[src/rtl/mandel_scheduler_if.sv]
// Job dispatch / result return bus between the frame scheduler and its two
// iteration cores.
//
//   job_valid  [1:0]   per-core job offer (one-hot or zero), scheduler -> core
//   job_ready  [1:0]   per-core job accept, core -> scheduler
//   job_x/job_y        pixel column/row of the offered job
//   job_addr           framebuffer address of the offered job
//   res_valid  [1:0]   per-core result available, held until acknowledged
//   res_addr0/1        address echoed back by core 0 / core 1
//   res_iter0/1        iteration count from core 0 / core 1
//   res_ack    [1:0]   one-hot result grant, scheduler -> core
//
// master: scheduler side. slave: iteration-core side.
interface mandel_scheduler_if #(
    parameter int ADDR_W = 19,
    parameter int WIDTH  = 7
);
    logic [1:0]        job_valid;
    logic [1:0]        job_ready;
    logic [9:0]        job_x;
    logic [9:0]        job_y;
    logic [ADDR_W-1:0] job_addr;
    logic [1:0]        res_valid;
    logic [ADDR_W-1:0] res_addr0;
    logic [ADDR_W-1:0] res_addr1;
    logic [WIDTH-1:0]  res_iter0;
    logic [WIDTH-1:0]  res_iter1;
    logic [1:0]        res_ack;

    modport master (
        output job_valid, job_x, job_y, job_addr, res_ack,
        input  job_ready, res_valid, res_addr0, res_addr1, res_iter0, res_iter1
    );

    modport slave (
        input  job_valid, job_x, job_y, job_addr, res_ack,
        output job_ready, res_valid, res_addr0, res_addr1, res_iter0, res_iter1
    );
endinterface

[src/rtl/mandel_scheduler.sv]
// Mandelbrot frame scheduler.
// Walks every pixel of one frame in raster order, hands each pixel to one of
// two iteration cores, and funnels the cores' results into a single
// registered framebuffer write port.
//
// Ports:
//   CLK_100MHz  system clock, rising edge
//   reset       asynchronous active-low reset
//   start       one-cycle pulse, starts a frame when idle
//   busy        high while a frame is in progress
//   done        one-cycle pulse after the last pixel has been written
//   jobs        job/result bus to the two cores (master side)
//   wea/addr_w/dina  registered BRAM write port
module mandel_scheduler #(
    parameter int H_RES  = 640,
    parameter int V_RES  = 480,
    parameter int WIDTH  = 7,
    parameter int ADDR_W = 19
) (
    input  logic              CLK_100MHz,
    input  logic              reset,
    input  logic              start,
    output logic              busy,
    output logic              done,
    mandel_scheduler_if.master jobs,
    output logic              wea,
    output logic [ADDR_W-1:0] addr_w,
    output logic [WIDTH-1:0]  dina
);

    localparam logic [9:0] X_LAST = 10'(H_RES - 1);
    localparam logic [9:0] Y_LAST = 10'(V_RES - 1);

    typedef enum logic [1:0] {
        ST_IDLE     = 2'd0,
        ST_DISPATCH = 2'd1,
        ST_DRAIN    = 2'd2,
        ST_DONE     = 2'd3
    } state_t;

    state_t            state_r;
    state_t            state_next_s;

    logic [1:0]        job_valid_r;
    logic [1:0]        core_busy_r;
    logic [1:0]        offer_s;
    logic [1:0]        ack_s;
    logic              transfer_s;
    logic              last_pix_s;
    logic              both_res_s;
    logic              disp_ptr_r;
    logic              res_ptr_r;
    logic [9:0]        x_r;
    logic [9:0]        y_r;
    logic [ADDR_W-1:0] addr_r;
    logic              wea_r;
    logic [ADDR_W-1:0] addr_w_r;
    logic [WIDTH-1:0]  dina_r;
    logic              busy_r;
    logic              done_r;

    // job_valid_r is one-hot, so any overlap with ready is the single transfer
    assign transfer_s = |(job_valid_r & jobs.job_ready);
    assign last_pix_s = (x_r == X_LAST) && (y_r == Y_LAST);
    assign both_res_s = (jobs.res_valid == 2'b11);

    // State register
    always_ff @(posedge CLK_100MHz or negedge reset) begin
        if (!reset) begin
            state_r <= ST_IDLE;
        end else begin
            state_r <= state_next_s;
        end
    end

    // Next-state decode
    always_comb begin
        state_next_s = state_r;
        case (state_r)
            ST_IDLE: begin
                if (start) begin
                    state_next_s = ST_DISPATCH;
                end else begin
                    state_next_s = ST_IDLE;
                end
            end
            ST_DISPATCH: begin
                if (transfer_s && last_pix_s) begin
                    state_next_s = ST_DRAIN;
                end else begin
                    state_next_s = ST_DISPATCH;
                end
            end
            ST_DRAIN: begin
                // every core returned its result and the final write has left
                if ((core_busy_r == 2'b00) && !wea_r) begin
                    state_next_s = ST_DONE;
                end else begin
                    state_next_s = ST_DRAIN;
                end
            end
            ST_DONE: begin
                state_next_s = ST_IDLE;
            end
            default: begin
                state_next_s = ST_IDLE;
            end
        endcase
    end

    // Choose the core that receives the next offer. Only cores already idle in
    // the registered busy map qualify, so a core freed by an ack this cycle is
    // offered work one cycle later at the earliest.
    always_comb begin
        offer_s = 2'b00;
        if ((state_r == ST_DISPATCH) && (job_valid_r == 2'b00)) begin
            case (~core_busy_r)
                2'b11:   offer_s = disp_ptr_r ? 2'b10 : 2'b01;
                2'b01:   offer_s = 2'b01;
                2'b10:   offer_s = 2'b10;
                default: offer_s = 2'b00;
            endcase
        end else begin
            offer_s = 2'b00;
        end
    end

    // Result grant: a lone request wins outright, a tie goes to the pointer
    always_comb begin
        ack_s = 2'b00;
        case (jobs.res_valid)
            2'b11:   ack_s = res_ptr_r ? 2'b10 : 2'b01;
            2'b01:   ack_s = 2'b01;
            2'b10:   ack_s = 2'b10;
            default: ack_s = 2'b00;
        endcase
    end

    // Job offer register and raster counters
    always_ff @(posedge CLK_100MHz or negedge reset) begin
        if (!reset) begin
            job_valid_r <= 2'b00;
            disp_ptr_r  <= 1'b0;
            x_r         <= 10'd0;
            y_r         <= 10'd0;
            addr_r      <= '0;
        end else if ((state_r == ST_IDLE) && start) begin
            job_valid_r <= 2'b00;
            x_r         <= 10'd0;
            y_r         <= 10'd0;
            addr_r      <= '0;
        end else if (transfer_s) begin
            job_valid_r <= 2'b00;
            disp_ptr_r  <= ~disp_ptr_r;
            // the last pixel leaves the counters in place so addr never exceeds
            // the final framebuffer location
            if (!last_pix_s) begin
                addr_r <= addr_r + ADDR_W'(1);
                if (x_r == X_LAST) begin
                    x_r <= 10'd0;
                    y_r <= y_r + 10'd1;
                end else begin
                    x_r <= x_r + 10'd1;
                end
            end
        end else if (offer_s != 2'b00) begin
            job_valid_r <= offer_s;
        end
    end

    // Per-core occupancy: set on job transfer, cleared on result grant
    always_ff @(posedge CLK_100MHz or negedge reset) begin
        if (!reset) begin
            core_busy_r <= 2'b00;
        end else begin
            core_busy_r <= (core_busy_r & ~ack_s) | (transfer_s ? job_valid_r : 2'b00);
        end
    end

    // Result round-robin pointer, advanced only when both cores contend
    always_ff @(posedge CLK_100MHz or negedge reset) begin
        if (!reset) begin
            res_ptr_r <= 1'b0;
        end else if (both_res_s) begin
            res_ptr_r <= ~res_ptr_r;
        end
    end

    // Registered framebuffer write of the granted result
    always_ff @(posedge CLK_100MHz or negedge reset) begin
        if (!reset) begin
            wea_r    <= 1'b0;
            addr_w_r <= '0;
            dina_r   <= '0;
        end else begin
            wea_r <= |ack_s;
            if (ack_s[1]) begin
                addr_w_r <= jobs.res_addr1;
                dina_r   <= jobs.res_iter1;
            end else if (ack_s[0]) begin
                addr_w_r <= jobs.res_addr0;
                dina_r   <= jobs.res_iter0;
            end
        end
    end

    // Status flags decoded from the upcoming state
    always_ff @(posedge CLK_100MHz or negedge reset) begin
        if (!reset) begin
            busy_r <= 1'b0;
            done_r <= 1'b0;
        end else begin
            busy_r <= (state_next_s == ST_DISPATCH) || (state_next_s == ST_DRAIN);
            done_r <= (state_next_s == ST_DONE);
        end
    end

    assign jobs.job_valid = job_valid_r;
    assign jobs.job_x     = x_r;
    assign jobs.job_y     = y_r;
    assign jobs.job_addr  = addr_r;
    assign jobs.res_ack   = ack_s;

    assign busy   = busy_r;
    assign done   = done_r;
    assign wea    = wea_r;
    assign addr_w = addr_w_r;
    assign dina   = dina_r;

endmodule

[src/flat_wrapper.sv]
// flat-port wrapper written by rule: the top's interface ports become plain ports
module mandel_scheduler_flat 
#(
    parameter int H_RES  = 640,
    parameter int V_RES  = 480,
    parameter int WIDTH  = 7,
    parameter int ADDR_W = 19
)
  (CLK_100MHz, reset, start, busy, done, wea, addr_w, dina, jobs_job_valid, jobs_job_x, jobs_job_y, jobs_job_addr, jobs_res_ack, jobs_job_ready, jobs_res_valid, jobs_res_addr0, jobs_res_addr1, jobs_res_iter0, jobs_res_iter1);
  mandel_scheduler_if #(.ADDR_W(ADDR_W), .WIDTH(WIDTH)) jobs_i ();
  input  logic CLK_100MHz;
  input  logic reset;
  input  logic start;
  output logic busy;
  output logic done;
  output logic wea;
  output logic [ADDR_W-1:0] addr_w;
  output logic [WIDTH-1:0] dina;
  output wire logic [$bits(jobs_i.job_valid)-1:0] jobs_job_valid;
  output wire logic [$bits(jobs_i.job_x)-1:0] jobs_job_x;
  output wire logic [$bits(jobs_i.job_y)-1:0] jobs_job_y;
  output wire logic [$bits(jobs_i.job_addr)-1:0] jobs_job_addr;
  output wire logic [$bits(jobs_i.res_ack)-1:0] jobs_res_ack;
  input wire logic [$bits(jobs_i.job_ready)-1:0] jobs_job_ready;
  input wire logic [$bits(jobs_i.res_valid)-1:0] jobs_res_valid;
  input wire logic [$bits(jobs_i.res_addr0)-1:0] jobs_res_addr0;
  input wire logic [$bits(jobs_i.res_addr1)-1:0] jobs_res_addr1;
  input wire logic [$bits(jobs_i.res_iter0)-1:0] jobs_res_iter0;
  input wire logic [$bits(jobs_i.res_iter1)-1:0] jobs_res_iter1;
  assign jobs_job_valid = jobs_i.job_valid;
  assign jobs_job_x = jobs_i.job_x;
  assign jobs_job_y = jobs_i.job_y;
  assign jobs_job_addr = jobs_i.job_addr;
  assign jobs_res_ack = jobs_i.res_ack;
  assign jobs_i.job_ready = jobs_job_ready;
  assign jobs_i.res_valid = jobs_res_valid;
  assign jobs_i.res_addr0 = jobs_res_addr0;
  assign jobs_i.res_addr1 = jobs_res_addr1;
  assign jobs_i.res_iter0 = jobs_res_iter0;
  assign jobs_i.res_iter1 = jobs_res_iter1;
  mandel_scheduler #(.H_RES(H_RES), .V_RES(V_RES), .WIDTH(WIDTH), .ADDR_W(ADDR_W)) u_core (.CLK_100MHz(CLK_100MHz), .reset(reset), .start(start), .busy(busy), .done(done), .jobs(jobs_i), .wea(wea), .addr_w(addr_w), .dina(dina));
endmodule
[config.mk]
export PLATFORM = asap7
export DESIGN_NAME = mandel_scheduler_flat
export DESIGN_NICKNAME = d
export VERILOG_FILES = /design/src/rtl/mandel_scheduler_if.sv /design/src/rtl/mandel_scheduler.sv /design/src/flat_wrapper.sv
export SDC_FILE = /design/constraint.sdc
export NUM_CORES = 1
export LEC_CHECK = 0
export BUFFER_PORTS_ARGS = -buffer_cell BUFx4_ASAP7_75t_R
export CAP_MARGIN = 20
export CORE_ASPECT_RATIO = 1.75
export CORE_MARGIN = 1
export CORE_UTILIZATION = 26
export CORNER = WC
export CTS_CLUSTER_SIZE = 25
export DETAILED_ROUTE_END_ITERATION = 10
export MAX_ROUTING_LAYER = M5
export PLACE_DENSITY = 0.48
export REMOVE_ABC_BUFFERS = 1
export SLEW_MARGIN = 20
export SYNTH_ARGS = -nofsm -noshare
export SYNTH_HDL_FRONTEND = slang
export SYNTH_SLANG_ARGS = --single-unit
[constraint.sdc]
# times in ps, capacitances in fF
create_clock -name CLK_100MHz -period 460 [get_ports CLK_100MHz]
set_input_delay 69 -clock CLK_100MHz [delete_from_list [all_inputs] [get_ports CLK_100MHz]]
set_output_delay 69 -clock CLK_100MHz [all_outputs]
set_load 2 [all_outputs]
==> results.ini <==
[timing]
worstMarginPinSlew_ps = 215
fin_skew_ps = 6.09
fin_crit_sh_pct = 102
fin_ws_ps = -11.5
rsz0062_at_grt = true
maxSlewViolCount = 0
setup-tns-final_ps = -44.0
hold_viol = 0
relSlewSlack_pct = 32.8
period_needed_ps = 471
fmax_ghz = 2.12
setup_violations = 13

[critical_path]
startpoint_type = register
rr_endpoint = u_core.jobs.job_x[2]$_DFFE_PN0P_
worst-r2r-cell-count = 6
end_kind = register
critPathMaxFanout = 4
crit_required_ps = 528
cp_data_arrival_time_ps = 540
r2r_setup_slack_ps = -11
crit_type = reg2reg
timing.rr.start = u_core.jobs.job_y[4]$_DFFE_PN0P_

[logic_synthesis]
avgSynthCellArea_um2 = 0.135
ys_top_cells_by_count = 79 x INVx1, 76 x DFFASRHQNx1, 67 x AO21x1
synth_cells = 474
synthFlopType = DFFASRHQNx1
yosysWarnings = 1
syn_area_um2 = 64.1
yosys.area.top_type = DFFASRHQNx1
async_flop_share_pct = 100
yosysUniqueCellTypes = 31
yosysMostFrequentCell = INVx1
synth_seq_cells = 76
yosysSeqAreaShare_pct = 45.0
synthTopCellsByArea = DFFASRHQNx1 45%, AO21x1 9.2%, INVx1 5.4%
synth.top_cell.area_share_pct = 45.0

[floorplanning]
fp.dieArea_um2 = 316
rows = 76
start_util_pct = 26.4
core-area_um2 = 243
die_h_um = 22.8
die_x_um = 13.9
ios = 131

[place]
io_buffer_count = 130
dpl.cell_count = 862
dpl.hpwl_mm = 1.35
gp_congestion = 0.581

[global_route]
grt_overflow = 0
grt_max_degree = 56
grt_use_total_pct = 9.17
grt_pass1_wl_mm = 2.78
grt_pass1_vias = 5407

[clock_network]
cts_buffers = 9
clk_path_buf_depth = 2
cts_sinks = 76
htreeDepth = 3
cts_root_buffer = BUFx4
cts_tree = done
clkTransAtPathRegs_ps = 36
clock_latency_ps = 97

[power]
power.density_mw_per_mm2 = 5990
peakVddDrop_uv = 1500
leakagePower_nw = 1070
p_total_mw = 0.553

[route]
firstDrtPassIters = 4
ant_nets = 0
routed-wl-m3_um = 942
wl_m4_um = 187
vias_per_cell = 6.08
wl_m2_um = 597
vias = 5531
routed_wl_mm = 1.78
drc = 0
drt_first_iter_violations = 134
wl_per_cell_um = 1.96

[status]
outcome = complete, but fails checks
violations = setup timing

[cells_and_area]
fin_cells = 909
fin_nets = 811
antenna_cells = 0
area_delta_synth_final_pct = 43.9
fill_cells = 1270
drive_gt1_share_pct = 42.0

[flow_run]
cap_violations = 0

[hold_path]
hp-class = in2async

worst max-delay path, cell delays in order (launching register included):
cell and delay, ps:
DFFASRHQNx1 96, OR5x1 81, OR5x1 97, BUFx3 43, OA211x2 54, XNOR2x2 46
AND2x2 27
how the worst max path moves through the flow:
stage | slack, ps | cells past startpoint | startpoint | endpoint
after floorplan | -172 | 5 | u_core.jobs.job_x[0]$_DFFE_PN0P_ | u_core.jobs.job_y[2]$_DFFE_PN0P_
after global placement | -12 | 6 | u_core.jobs.job_y[0]$_DFFE_PN0P_ | u_core.jobs.job_x[2]$_DFFE_PN0P_
after detailed placement | -16 | 6 | u_core.jobs.job_y[4]$_DFFE_PN0P_ | u_core.jobs.job_x[2]$_DFFE_PN0P_
after CTS | -16 | 6 | u_core.jobs.job_y[0]$_DFFE_PN0P_ | u_core.jobs.job_x[2]$_DFFE_PN0P_
after global routing | -24 | 6 | u_core.jobs.job_y[4]$_DFFE_PN0P_ | u_core.jobs.job_x[2]$_DFFE_PN0P_
final | -11 | 6 | u_core.jobs.job_y[4]$_DFFE_PN0P_ | u_core.jobs.job_x[2]$_DFFE_PN0P_
area by class of cell:
cell class,count,area [um2],share of cell area (%)
multi-input cells,284,29.1,31.6
flip-flops and latches,76,28.8,31.3
inverters,79,3.46,3.75
repair buffers,226,21.0,22.8
well taps,152,4.43,4.81
tie cells,76,3.32,3.61
clock buffers,15,1.98,2.15
clock inverters,1,0.0875,0.0949
layer usage:
metal / part of all wire, % / GRT usage [%]
M6: 0 / -
M5: 3.0 / 2.21
M4: 10 / 4.06
M7: 0 / -
M3: 53 / 15.3
M2: 34 / 12.8
logic make-up after synthesis:
logic type | count (synthesis) | share of synthesized area [%]
AOI/OAI and AO/OA | 148 | 24.0
xor gates and xnor gates | 9 | 2.28
buffers and inverters | 114 | 9.79
DFF | 76 | 45.0
other | 1 | 0.0683
and+or+nand+nor | 126 | 18.8
layout by cell type, fill, tap and decap left out, types with 2 or more instances in the layout:
cell         synthesis  final
AND2x2              36     36
AND3x1               9      9
AND4x1               6      6
AND5x1               4      4
AO21x1              67     67
AO32x1              27     27
AOI211x1             3      3
AOI21x1             12     12
BUFx10               0      4
BUFx2               27     74
BUFx3                5     16
BUFx4                0    139
BUFx6f               2      7
DFFASRHQNx1         76     76
INVx1               79     79
NAND2x1              8      8
NOR2x1              10      9
NOR3x1               5      5
OA211x2              8      8
OA21x2              15     16
OAI21x1             11     11
OAI22x1              2      2
OR2x2                7      7
OR3x1               19     19
OR4x1               11     11
OR5x1               11     11
TIEHIx1              1     76
XNOR2x2              8      8
power by group:
group | internal, mW | total, mW | switching, mW
Sequential | 0.158 | 0.173 | 0.0148
Clock | 0.0640 | 0.119 | 0.0550
Combinational | 0.137 | 0.261 | 0.123
what timing repair did:
item	CTS	global route
cloned	0	1
setup buffers	6	8
resized for setup	5	4
hold buffers	0	16
hold endpoints to repair	0	16
setup endpoints to repair	18	31
pin swaps	17	15
through the flow:
step / util [%] / hold WS, ps / instance area (um2) / worst slack [ps]
3_5_place_dp: 36.0 / 89.1 / 87.4 / -15.6
5_1_grt: 38.0 / 0.0813 / 92.2 / -24.0
4_1_cts: 37.1 / 2.81 / 90.1 / -16.4
2_1_floorplan: - / 40.8 / 64.5 / -172
6_report: 38.0 / 7.03 / 92.2 / -11.5
3_3_place_gp: 36.0 / 88.9 / 87.4 / -12.1
flip-flops by register name, summed over array words and instances, names as in the netlist, 2 cells and up:
register	flops
u_core.jobs.job_y	10
u_core.state_r	2
u_core.core_busy_r	2
u_core.addr_w	19
u_core.dina	7
u_core.jobs.job_valid	2
u_core.jobs.job_addr	19
u_core.jobs.job_x	10
No activity file was read; power rests on OpenSTA's default activity.
